**src/rtl/hazard_interlock_pkg.sv**
```systemverilog
// hazard_interlock_pkg: shared definitions for the ID/EXE interlock.
//   - halt_state_t : halt sequencing FSM states
//   - FWD_*        : operand forward-select codes
//   - fwd_sel()    : priority encode of per-stage hits (EXE > MEM > WB)
package hazard_interlock_pkg;

  typedef enum logic [1:0] {
    ST_RUN    = 2'd0,
    ST_DRAIN  = 2'd1,
    ST_HALTED = 2'd2
  } halt_state_t;

  localparam logic [1:0] FWD_RF  = 2'd0;
  localparam logic [1:0] FWD_EXE = 2'd1;
  localparam logic [1:0] FWD_MEM = 2'd2;
  localparam logic [1:0] FWD_WB  = 2'd3;

  // hits[0]=EXE, hits[1]=MEM, hits[2]=WB; youngest writer wins
  function automatic logic [1:0] fwd_sel(input logic [2:0] hits);
    if (hits[0])      return FWD_EXE;
    else if (hits[1]) return FWD_MEM;
    else if (hits[2]) return FWD_WB;
    else              return FWD_RF;
  endfunction

endpackage

```
**src/rtl/hazard_interlock_reg_match.sv**
```systemverilog
// reg_match: one source-vs-writer compare.
//   src     : source register number in ID
//   use_src : ID instruction is valid and really reads src
//   wr      : writer stage writes a register
//   dest    : writer stage destination
//   hit     : dependency on this writer (r0 never matches)
module reg_match (
  input  logic       use_src,
  input  logic [4:0] src,
  input  logic       wr,
  input  logic [4:0] dest,
  output logic       hit
);
  assign hit = use_src & wr & (dest == src) & (src != 5'd0);
endmodule

```
**src/rtl/hazard_interlock.sv**
```systemverilog
// hazard_interlock: ID-stage interlock, forwarding select, halt drain and
// stall-cycle counter.
//   clock, reset           : clock, synchronous active-high reset
//   I_*                    : instruction in ID (valid, sources, uses, halt)
//   E_* / M_* / W_*        : register writers in EXE / MEM / WB
//   stall                  : freeze PC, IF/ID, ID/EXE
//   bubble                 : clear ID/EXE on this edge
//   FwdA, FwdB             : operand selects (only with HAZARD_FORWARD_EN)
//   halted                 : pipeline drained after a halt
//   stall_count            : saturating count of stall cycles
// Macro HAZARD_FORWARD_EN: enables forwarding (load-use-only stalls and the
// FwdA/FwdB ports). Undefined: stall on any in-flight writer dependency.
module hazard_interlock
  import hazard_interlock_pkg::*;
#(
  parameter int DRAIN_CYCLES = 3,
  parameter int CNT_W        = 16
) (
  input  logic             clock,
  input  logic             reset,
  input  logic             I_Valid,
  input  logic [4:0]       I_RS,
  input  logic [4:0]       I_RT,
  input  logic             I_UseRS,
  input  logic             I_UseRT,
  input  logic             I_Halt,
  input  logic             E_WriteReg,
  input  logic             E_ReadMem,
  input  logic [4:0]       E_REG,
  input  logic             M_WriteReg,
  input  logic [4:0]       M_REG,
  input  logic             W_WriteReg,
  input  logic [4:0]       W_REG,
  output logic             stall,
  output logic             bubble,
`ifdef HAZARD_FORWARD_EN
  output logic [1:0]       FwdA,
  output logic [1:0]       FwdB,
`endif
  output logic             halted,
  output logic [CNT_W-1:0] stall_count
);

  localparam int DW = (DRAIN_CYCLES > 1) ? $clog2(DRAIN_CYCLES) : 1;

  // source 0 = RS, 1 = RT; stage 0 = EXE, 1 = MEM, 2 = WB
  logic [1:0][4:0] src;
  logic [1:0]      use_v;
  logic [2:0]      wr;
  logic [2:0][4:0] dst;
  logic [1:0][2:0] hit;

  assign src   = {I_RT, I_RS};
  assign use_v = {I_Valid & I_UseRT, I_Valid & I_UseRS};
  assign wr    = {W_WriteReg, M_WriteReg, E_WriteReg};
  assign dst   = {W_REG, M_REG, E_REG};

  for (genvar s = 0; s < 2; s++) begin : g_src
    for (genvar x = 0; x < 3; x++) begin : g_stg
      reg_match u_match (
        .use_src (use_v[s]),
        .src     (src[s]),
        .wr      (wr[x]),
        .dest    (dst[x]),
        .hit     (hit[s][x])
      );
    end
  end

  logic hz;
`ifdef HAZARD_FORWARD_EN
  // only a load in EXE cannot be forwarded in time
  assign hz   = E_ReadMem & (hit[0][0] | hit[1][0]);
  assign FwdA = reset ? FWD_RF : fwd_sel(hit[0]);
  assign FwdB = reset ? FWD_RF : fwd_sel(hit[1]);
`else
  // register file is not write-through, so WB writers stall too
  assign hz = |hit;
  logic unused_rdmem;
  assign unused_rdmem = E_ReadMem;
`endif

  halt_state_t   state;
  logic [DW-1:0] drain_cnt;

  assign stall  = ~reset & ((state != ST_RUN) | hz);
  assign bubble = reset | stall;

  always_ff @(posedge clock) begin
    if (reset) begin
      state       <= ST_RUN;
      drain_cnt   <= '0;
      stall_count <= '0;
      halted      <= 1'b0;
    end else begin
      if (stall && (stall_count != {CNT_W{1'b1}}))
        stall_count <= stall_count + 1'b1;
      case (state)
        ST_RUN: begin
          // a coincident hazard holds the halt in ID until it clears
          if (I_Valid & I_Halt & ~hz) begin
            state     <= ST_DRAIN;
            drain_cnt <= DW'(DRAIN_CYCLES - 1);
          end
        end
        ST_DRAIN: begin
          if (drain_cnt == '0) begin
            state  <= ST_HALTED;
            halted <= 1'b1;
          end else begin
            drain_cnt <= drain_cnt - 1'b1;
          end
        end
        ST_HALTED: state <= ST_HALTED;
        default:   state <= ST_RUN;
      endcase
    end
  end

endmodule

```
**config.mk**
```make
export PLATFORM = asap7
export DESIGN_NAME = hazard_interlock
export DESIGN_NICKNAME = d
export VERILOG_FILES = /design/src/rtl/hazard_interlock_pkg.sv /design/src/rtl/hazard_interlock_reg_match.sv /design/src/rtl/hazard_interlock.sv
export SDC_FILE = /design/constraint.sdc
export NUM_CORES = 1
export LEC_CHECK = 0
export BUFFER_PORTS_ARGS = -buffer_cell BUFx2_ASAP7_75t_R
export CORE_MARGIN = 2
export CORE_UTILIZATION = 30
export CORNER = BC
export DETAILED_ROUTE_END_ITERATION = 6
export GPL_ROUTABILITY_DRIVEN = 0
export GPL_TIMING_DRIVEN = 0
export PLACE_DENSITY_LB_ADDON = 0.3
export SLEW_MARGIN = 5
export SYNTH_ARGS = -nofsm -noshare
export SYNTH_HDL_FRONTEND = slang
export SYNTH_SLANG_ARGS = --single-unit
```
**constraint.sdc**
```tcl
# times in ps, capacitances in fF
create_clock -name clock -period 290 [get_ports clock]
set_input_delay 43.5 -clock clock [delete_from_list [all_inputs] [get_ports clock]]
set_output_delay 43.5 -clock clock [all_outputs]
set_load 2 [all_outputs]
```
==> metrics, run 1 <==
WP data arrival=310 ps; outcome=completed; share of post-route cells with drive strength above 1=51.3%; Startpoint Class=register; class of the worst hold path=in2reg; Initial Util=31.3%; CTS sink cnt=21; Slew Limit Fails=0; Root Buffer=BUFx2; HPWL after DPL=445 um; Syn Nets=207; Avg Cell Area, Syn=0.130 sq um; Worst-path clk slew=27 ps; # diodes=0; clock insertion delay at the later pin of the skew report=35 ps; Via Count=1726; DP Area=28.0 sq um; Core Util, Final=39.6%; vias in the first global route=1685; Critical-path top delay cell=DFFHQNx1; grt M4 use=2.08%; first-pass iteration count of the detailed router=2; Starting DRT DRC Count=39; Peak Freq=3.67 GHz; CTS tree=built; hold_buf cts=0; total grt overflow=0; fraction of registers with async set/reset=0%; Remaining DRCs=0; leak pwr=18.7 nW; Post-Synthesis Cell Area=22.4 sq um; pin count of the biggest net entering global routing=12; Die H=12.6 um; max cap viols=0; total power=245 uW; Synth area leaders=DFFHQNx1 27%, XNOR2x2 22%, OAI21x1 6.3%; P_int=175 uW; M3 WL=215 um; # setup viols final=0; most frequent cells in the layout=59 x BUFx2, 31 x XNOR2x2, 21 x INVx1, 21 x DFFHQNx1; wire length on M2=200 um; min-delay src=I_Halt; commonest non-fill, non-tap cell in the layout=BUFx2; GR Util M2=8.21%; Yosys cell types=27; max incr delay on CP=50 ps; worst reg-to-reg path cell count=9; Power Dens Cells=8660 nW/um^2; Worst EP required=327 ps; M4 WL post-DR=52 um; Final Instance Area=28.3 sq um; worst-margin pin slew=41.9 ps; H-tree depth=1; r2r endpoint=stall_count[8]; post-route setup TNS=0 ps; WL final=514 um; core region area=71.4 sq um; Area Growth Syn to Fin=26.3%; final setup margin=17.5 ps; CP startpoint=stall_count[1]; hold path cells=3; TritonCTS Buffers=3; Setup Skew=2.64 ps; R2R setup slack=18 ps; pre-CTS setup slack=12.0 ps; antenna-violating nets left=0; Final #Nets=264; Setup CP Type=reg2reg; Final period util=94.0%; Resize count post-CTS=0; Chip Width=12.6 um; global-route wire length before repair=825 um; RSZ-0062 raised after global routing=false; Worst setup EP type=register; grt M3 use=6.84%; switching part of the total=28.5%; maximum VDD drop=2.16 mV; Primary FF master, synth=DFFHQNx1; Synth Register Bits=21; routed len/inst=1.77 um; IO buf count=52; share of the synthesized area in the top cell type=27.4%; worst-path fanout max=10; CP Cell Sequence=OR4x2, OR3x1, BUFx6f, OR4x1, OR3x1, OAI21x1, BUFx6f, OAI21x1, OA211x2; Synth area leader=DFFHQNx1; sequential cell area fraction in the yosys report=27.4%; minimum clock period=272 ps; reg2reg start=stall_count[1]; Hold Path End=state[0]; Die ar.=160 sq um; sequential share of power=46.9%; Syn. warnings=1; post-synthesis cell count=172; FP Rows=31; Sw Pwr=69.7 uW; num ports=54; number of failing hold endpoints at the final stage=0; Gate power share=31.7%; Max transition margin=86.9%; clock power share=21.4%; Top Usage Layer GRT=M2; fillcell total=404; DR vias/cell=5.95; postcts setup bufs=0; Bufs on Longest Clock Path=2; GRT Util Overall=3.91%
power by group through the flow:
stage / sequential (mW) / combinational, mW / clock, mW
final: 0.115 / 0.0776 / 0.0525
after global routing: 0.115 / 0.0813 / 0.0563
after CTS: 0.115 / 0.0782 / 0.0535
after detailed placement: 0.119 / 0.0779 / 0
after global placement: 0.119 / 0.0780 / 0
after floorplan: 0.119 / 0.0546 / 0
flip-flops by register name, summed over array words and instances (netlist names):
register and cells:
halted 1, state 2, drain_cnt 2, stall_count 16
cells in the mapped netlist, types with 2 or more instances:
library cell / number
OR5x1: 3
AND2x2: 7
OR2x2: 4
AOI21x1: 3
BUFx6f: 2
INVx1: 21
AND3x1: 6
NOR2x1: 6
BUFx2: 3
NOR3x1: 2
OA211x2: 10
AND4x1: 8
NAND2x1: 4
XNOR2x2: 31
AO32x1: 2
OR4x1: 4
DFFHQNx1: 21
OAI21x1: 12
OR3x1: 12
AO21x1: 4
layout make-up:
| type | count | area (sq um) | area share, % |
|---|---|---|---|
| buffer | 5 | 0.510 | 1.81 |
| clock buffer | 4 | 0.292 | 1.03 |
| inverter | 21 | 0.919 | 3.25 |
| multi-input combinational | 125 | 14.8 | 52.4 |
| sequential | 21 | 6.12 | 21.7 |
| tap | 62 | 1.81 | 6.40 |
| timing repair buffer | 52 | 3.79 | 13.4 |
routing by layer:
layer | vias to the layer above | share of wire [%]
M7 | - | 0
M3 | 92 | 42
M4 | 38 | 10
M1 | 713 | -
M5 | 2 | 8.8
M6 | 0 | 0
M2 | 881 | 39
critical path, delay by kind of cell (launching register included):
family	cells	cell delay (ps)
AO/OA/AOI/OAI	3	49
buffers and inverters	2	37
flip-flops	1	50
AND/OR/NAND/NOR	4	134
logic make-up (layout without fill, tap and decap cells):
| logic type | count (synthesis) | count (layout) | synth area share [%] |
|---|---|---|---|
| DFF | 21 | 21 | 27.4 |
| and+or+nand+nor | 58 | 58 | 24.8 |
| xor gates and xnor gates | 32 | 32 | 23.0 |
| buffers and inverters | 26 | 82 | 6.39 |
| AOI/OAI and AO/OA | 35 | 35 | 18.4 |
through the flow:
step | cells | hold slack [ps]
floorplan | 172 | 35.4
global placement | 286 | 36.5
detailed placement | 286 | 36.5
CTS | 290 | 34.5
global route | 290 | 34.6
finish | 290 | 35.3
worst max-delay path by stage:
stage | to | slack (ps)
final | stall_count[8] | 18
after global placement | stall_count[8] | 12
after floorplan | stall_count[6] | 26
after detailed placement | stall_count[8] | 12
after global routing | stall_count[8] | 10
after CTS | stall_count[8] | 17
Note: power is estimated with default switching activity, not from simulation.
==> inputs of run 2 (changes only) <==
- CELL_PAD_IN_SITES_DETAIL_PLACEMENT: unset -> 0
- CELL_PAD_IN_SITES_GLOBAL_PLACEMENT: unset -> 1
==> run 2 against run 1 <==
  * Count of clock-buffer cells in the layout unchanged
  * Clock skew is 1.0 ps higher
  * Via count is 0.52% lower
  * Clock power increased by 40%
  * Largest power group unchanged
  * Setup slack got worse by 1.7 ps
  * Hold slack got worse by 1.9 ps
==> metrics, run 2 (same netlist as run 1, synthesis figures left out) <==
delay-heaviest family, CP=simple AND/OR/NAND/NOR gates; WP data arrival=312 ps (+2 ps); Via Count=1717 (-0.52%); R2R setup slack=16 ps (-2 ps); Slew Limit Fails=0 (unchanged); Final #Nets=264 (unchanged); Chip Width=12.6 um (unchanged); global-route wire length before repair=829 um (+0.48%); Remaining DRCs=0 (unchanged); HPWL after DPL=451 um (+1.4%); Bufs on Longest Clock Path=2 (unchanged); TritonCTS Buffers=3 (unchanged); Power Dens Cells=9350 nW/um^2 (+7.9%); clock power share=27.6% (+6.2 points); postcts setup bufs=0 (unchanged); switching part of the total=27.0% (-1.5 points); Resize count post-CTS=0 (unchanged); Non-Filler Instances=290 (unchanged); post-route setup TNS=0 ps (unchanged); Hold Path End=state[0]; GRT Util Overall=3.93% (+0.025 points); Setup CP Type=reg2reg; IO buf count=52 (unchanged); Worst EP required=328 ps (about the same); DR vias/cell=5.92 (-0.52%); Worst setup EP type=register; Largest Register=stall_count; WL final=518 um (+0.78%); most frequent cells in the layout=58 x BUFx2, 31 x XNOR2x2, 21 x INVx1, 21 x DFFHQNx1; min-delay src=I_Halt; # diodes=0 (unchanged); reg2reg start=stall_count[1]; FP Rows=31 (unchanged); # setup viols final=0 (unchanged); core region area=71.4 sq um (unchanged); Final period util=94.5% (+0.60 points); Setup Skew=3.66 ps (+1.01 ps); class of the worst hold path=in2reg; Buf/Inv on CP=2 (unchanged); worst reg-to-reg path cell count=9 (unchanged); Worst-path clk slew=29 ps (+2 ps); hold_buf cts=0 (unchanged); placed cells=286 (unchanged); Top Registers=stall_count x16, drain_cnt x2, state x2; Critical-path top delay cell=DFFHQNx1; max incr delay on CP=50 ps (about the same); P_int=194 uW (+11%); antenna-violating nets left=0 (unchanged); Die H=12.6 um (unchanged); Initial Util=31.3% (unchanged); total grt overflow=0 (unchanged); Peak Freq=3.65 GHz (-0.63%); Max transition margin=86.8% (-0.13 points); number of failing hold endpoints at the final stage=0 (unchanged); Starting DRT DRC Count=58 (+49%); H-tree depth=1 (unchanged); leak pwr=18.9 nW (+0.99%); first-pass iteration count of the detailed router=4 (+2); CTS sink cnt=21 (unchanged); Area Growth Syn to Fin=27.1%; clock insertion delay at the later pin of the skew report=36 ps (about the same); max cap viols=0 (unchanged); Gate power share=29.2% (-2.5 points); max reg flops=16 (unchanged); hold path cells=3 (unchanged); Root Buffer=BUFx2; sequential share of power=43.2% (-3.7 points); CTS tree=built; vias in the first global route=1663 (-1.3%); CP Cell Sequence=OR4x2, OR3x1, BUFx6f, OR4x1, OR3x1, OAI21x1, BUFx6f, OAI21x1, OA211x2; worst-path fanout max=10 (unchanged); num ports=54 (unchanged); Startpoint Class=register; Sw Pwr=71.6 uW (+2.7%); r2r endpoint=stall_count[6]; share of post-route cells with drive strength above 1=51.3% (unchanged); worst-margin pin slew=42.3 ps (+0.409 ps); outcome=completed; commonest non-fill, non-tap cell in the layout=BUFx2; minimum clock period=274 ps (+1.73 ps); pin count of the biggest net entering global routing=13 (+1); maximum VDD drop=2.19 mV (+1.4%); Die ar.=160 sq um (unchanged); RSZ-0062 raised after global routing=false; routed len/inst=1.79 um (+0.78%)
==> run 2: worst min-delay path: stages <==
cell,delay (ps)
BUFx2,11
AO32x1,16
AND2x2,13
==> run 2: final cells by class <==
type / count / area, sq um
tap: 62 / 1.81
clock buffer: 4 / 0.452
sequential: 21 / 6.12
buffer: 5 / 0.510
inverter: 21 / 0.919
fill: 382 / 43.0
timing repair buffer: 52 / 3.79
multi-input combinational: 125 / 14.8
==> run 2: power groups by stage <==
stage | Clock (mW) | Sequential, mW | Combinational, mW
final | 0.0733 | 0.115 | 0.0776
after global placement | 0 | 0.119 | 0.0784
after detailed placement | 0 | 0.119 | 0.0782
after floorplan | 0 | 0.119 | 0.0546
after global routing | 0.0785 | 0.115 | 0.0811
after CTS | 0.0750 | 0.115 | 0.0784
==> run 2: worst max path at each step <==
| stage | start | cells past startpoint | slack [ps] | to |
|---|---|---|---|---|
| 3_5_place_dp | stall_count[1] | 9 | 11 | stall_count[6] |
| 5_1_grt | stall_count[1] | 9 | 7 | stall_count[8] |
| 3_3_place_gp | stall_count[1] | 9 | 11 | stall_count[6] |
| 2_1_floorplan | stall_count[1] | 9 | 26 | stall_count[6] |
| 4_1_cts | stall_count[1] | 9 | 16 | stall_count[6] |
| 6_report | stall_count[1] | 9 | 16 | stall_count[6] |
==> run 2: routing by layer <==
metal	GRT usage (%)	wire [um]	vias to the layer above	part of all wire (%)
M1	-	-	712	-
M2	7.57	192	893	37
M3	7.46	233	90	45
M4	2.82	70	22	14
M5	1.43	22	0	4.2
M6	0	0	0	0
M7	0	0	-	0
==> run 2: metrics by stage <==
stage | hold WS [ps] | cell area [sq um] | total power [mW] | setup WS, ps | util [%]
floorplan | 35.4 | 22.4 | 0.173 | 26.5 | -
global placement | 36.4 | 28.0 | 0.198 | 11.3 | 39.2
detailed placement | 36.7 | 28.0 | 0.197 | 11.1 | 39.2
CTS | 32.7 | 28.4 | 0.268 | 16.1 | 39.8
global route | 33.1 | 28.4 | 0.275 | 7.40 | 39.8
finish | 33.4 | 28.4 | 0.266 | 15.8 | 39.8
==> inputs of run 3 (changes only) <==
- ABC_AREA: unset -> 1
- CTS_CLUSTER_SIZE: unset -> 14
==> run 3 against run 2 <==
  * Clock power rose by 2%
  * Non-clock buffer count fell by 2
  * Largest cell class unchanged
  * First-iteration DRC count fell by 53%
  * Combinational power rose by 33%
  * Sequential cell count did not move
  * Area after synthesis rose by 42%
  * Via count rose by 19%
  * Core utilization fell by 2.5 points
  * Design area rose by 34%
  * Final cell count rose by 28%
  * Sequential power barely moved
  * Clock skew rose by 0.19 ps
==> metrics, run 3 <==
Worst EP required=247 ps (-81 ps); maximum VDD drop=2.68 mV (+22%); total power=294 uW (+11%); Bufs on Longest Clock Path=2 (unchanged); postcts setup bufs=0 (unchanged); number of failing hold endpoints at the final stage=0 (unchanged); adder-cell share of the synthesized area=0% (unchanged); xor/xnor cell area share of the yosys netlist=20.7% (-2.3 points); outcome=completed; post-synthesis compound-gate area fraction=15.1% (-3.4 points); leak pwr=24.5 nW (+29%); Worst-path clk slew=30 ps (about the same); Synth Register Bits=21 (unchanged); post-synthesis simple-gate area fraction=38.8% (+14 points); R2R setup slack=53 ps (+37 ps); Post-synth top cells=29 x INVx1, 29 x NAND2x1, 28 x NOR2x1, 25 x XOR2x2, 21 x DFFHQNx1; r2r endpoint=stall_count[11]; Via Count=2039 (+19%); wire length on M2=252 um (+31%); commonest non-fill, non-tap cell in the layout=BUFx2; Max transition margin=73.9% (-13 points); Syn Nets=278 (+34%); share of the synthesized area in the top cell type=19.3% (-8.1 points); Starting DRT DRC Count=27 (-53%); DR vias/cell=5.50 (-7.2%); Root Buffer=BUFx2; Area Growth Syn to Fin=19.7%; Largest Register=stall_count; Remaining DRCs=0 (unchanged); highest metal used=M5; Synth area leaders=DFFHQNx1 19%, XOR2x2 13%, XNOR2x2 8.1%; CTS tree=built; global-route wire length before repair=1.03 mm (+24%); min-delay src=reset; antenna-violating nets left=0 (unchanged); TritonCTS Buffers=3 (unchanged); max reg flops=16 (unchanged); H-tree depth=1 (unchanged); worst reg-to-reg path cell count=10 (+1); reg2reg start=stall_count[0]; WP data arrival=221 ps (-91 ps); most frequent cells in the layout=56 x BUFx2, 29 x INVx1, 29 x NAND2x1; Startpoint Class=primary input; clock insertion delay at the later pin of the skew report=36 ps (about the same); HPWL after DPL=552 um (+22%); GRT Util Overall=3.84% (-0.091 points); Post-Synthesis Cell Area=31.7 sq um (+42%); WL final=623 um (+20%); max cap viols=0 (unchanged); Primary FF master, synth=DFFHQNx1; # setup viols final=0 (unchanged); sequential cell area fraction in the yosys report=19.3% (-8.1 points); Initial Util=31.1% (-0.19 points); Setup CP Type=in2out; post-route setup TNS=0 ps (unchanged); Yosys cell types=26 (-3.7%); Synth area leader=DFFHQNx1; Chip Width=14.3 um (+13%); num ports=54 (unchanged); Power Dens Cells=7730 nW/um^2 (-17%); vias in the first global route=2011 (+21%); share of post-route cells with drive strength above 1=45.8% (-5.5 points); Worst setup EP type=primary output; Die H=14.3 um (+13%); routed len/inst=1.68 um (-6.0%); # diodes=0 (unchanged); M4 WL post-DR=59 um (-16%); Syn. warnings=1 (unchanged); IO buf count=50 (-3.8%); RSZ-0062 raised after global routing=false; Top Registers=stall_count x16, drain_cnt x2, state x2; worst-margin pin slew=83.5 ps (+41.2 ps); Final period util=91.3% (-3.3 points); Avg Cell Area, Syn=0.131 sq um (+0.45%); hold path cells=3 (unchanged); worst-path fanout max=5 (-5); Hold Path End=stall_count[1]; largest family of logic cells by synthesized area=simple AND/OR/NAND/NOR gates; Die ar.=204 sq um (+28%); hold_buf cts=0 (unchanged); Final #Nets=333 (+26%); M3 WL=276 um (+18%); core region area=102 sq um (+43%); total grt overflow=0 (unchanged); FP Rows=37 (+19%); fraction of registers with async set/reset=0% (unchanged); post-synthesis cell count=243 (+41%); Resize count post-CTS=0 (unchanged); Setup Skew=3.85 ps (+0.192 ps); CTS sink cnt=21 (unchanged); pin count of the biggest net entering global routing=13 (unchanged); minimum clock period=265 ps (-9.57 ps); Peak Freq=3.78 GHz (+3.6%); class of the worst hold path=in2reg; first-pass iteration count of the detailed router=2 (-2); Slew Limit Fails=0 (unchanged)
==> run 3: changes by cell type after synthesis, sizes merged, moves of 8 or more <==
cell   change
NAND3     +20
XOR2      +25
OA211     -10
XNOR2     -16
NOR2      +32
AOI21     +15
INV       +12
NAND2     +26
AND4       -8
OR3       -12
==> run 3: kinds of logic after synthesis <==
| group | after synthesis |
|---|---|
| flops | 21 |
| buf+inv | 38 |
| compound gates | 39 |
| xor+xnor | 41 |
| simple gates | 104 |
==> run 3: layout make-up <==
cell class / instances / area [sq um]
timing repair buffer: 50 / 3.65
inverter: 33 / 1.53
sequential: 21 / 6.12
buffer: 5 / 0.423
tap: 74 / 2.16
fill: 535 / 64.0
clock buffer: 4 / 0.452
multi-input combinational: 184 / 23.7
==> run 3: report_power, final <==
part,internal (mW),total (mW),switching (mW)
logic,0.0490,0.103,0.0542
registers,0.113,0.116,0.00290
clock network,0.0376,0.0748,0.0372
==> run 3: worst max path at each step <==
stage	from	end	slack, ps	depth (start not counted)
finish	I_RT[1]	bubble	25	11
global route	I_RT[0]	bubble	11	11
CTS	I_RT[0]	bubble	22	11
detailed placement	I_RT[0]	bubble	22	11
global placement	I_RT[0]	bubble	23	11
floorplan	I_Valid	bubble	55	10
==> run 3: stage by stage <==
| step | hold WS (ps) | utilization, % | cells | setup slack [ps] | cell area (sq um) |
|---|---|---|---|---|---|
| 2_1_floorplan | 39.5 | - | 243 | 54.6 | 31.7 |
| 3_3_place_gp | 42.4 | 36.8 | 367 | 22.6 | 37.5 |
| 3_5_place_dp | 43.0 | 36.8 | 367 | 22.1 | 37.5 |
| 4_1_cts | 31.9 | 37.3 | 371 | 21.8 | 38.0 |
| 5_1_grt | 32.0 | 37.3 | 371 | 10.8 | 38.0 |
| 6_report | 33.0 | 37.3 | 371 | 25.4 | 38.0 |
==> run 3: critical path, cell delays in order <==
cell	delay (ps)
BUFx2	16
XNOR2x2	23
NAND3x1	9
NOR2x1	9
NOR2x1	10
AOI21x1	16
INVx1	14
NAND2x1	26
INVx1	22
NAND2x1	11
BUFx2	17
==> run 3: layer usage <==
metal  track usage (%)  up-vias
M3                7.12       84
M7                   0        -
M1                   -      865
M5                1.47        0
M6                   0        0
M4                1.99       32
M2                8.22     1058
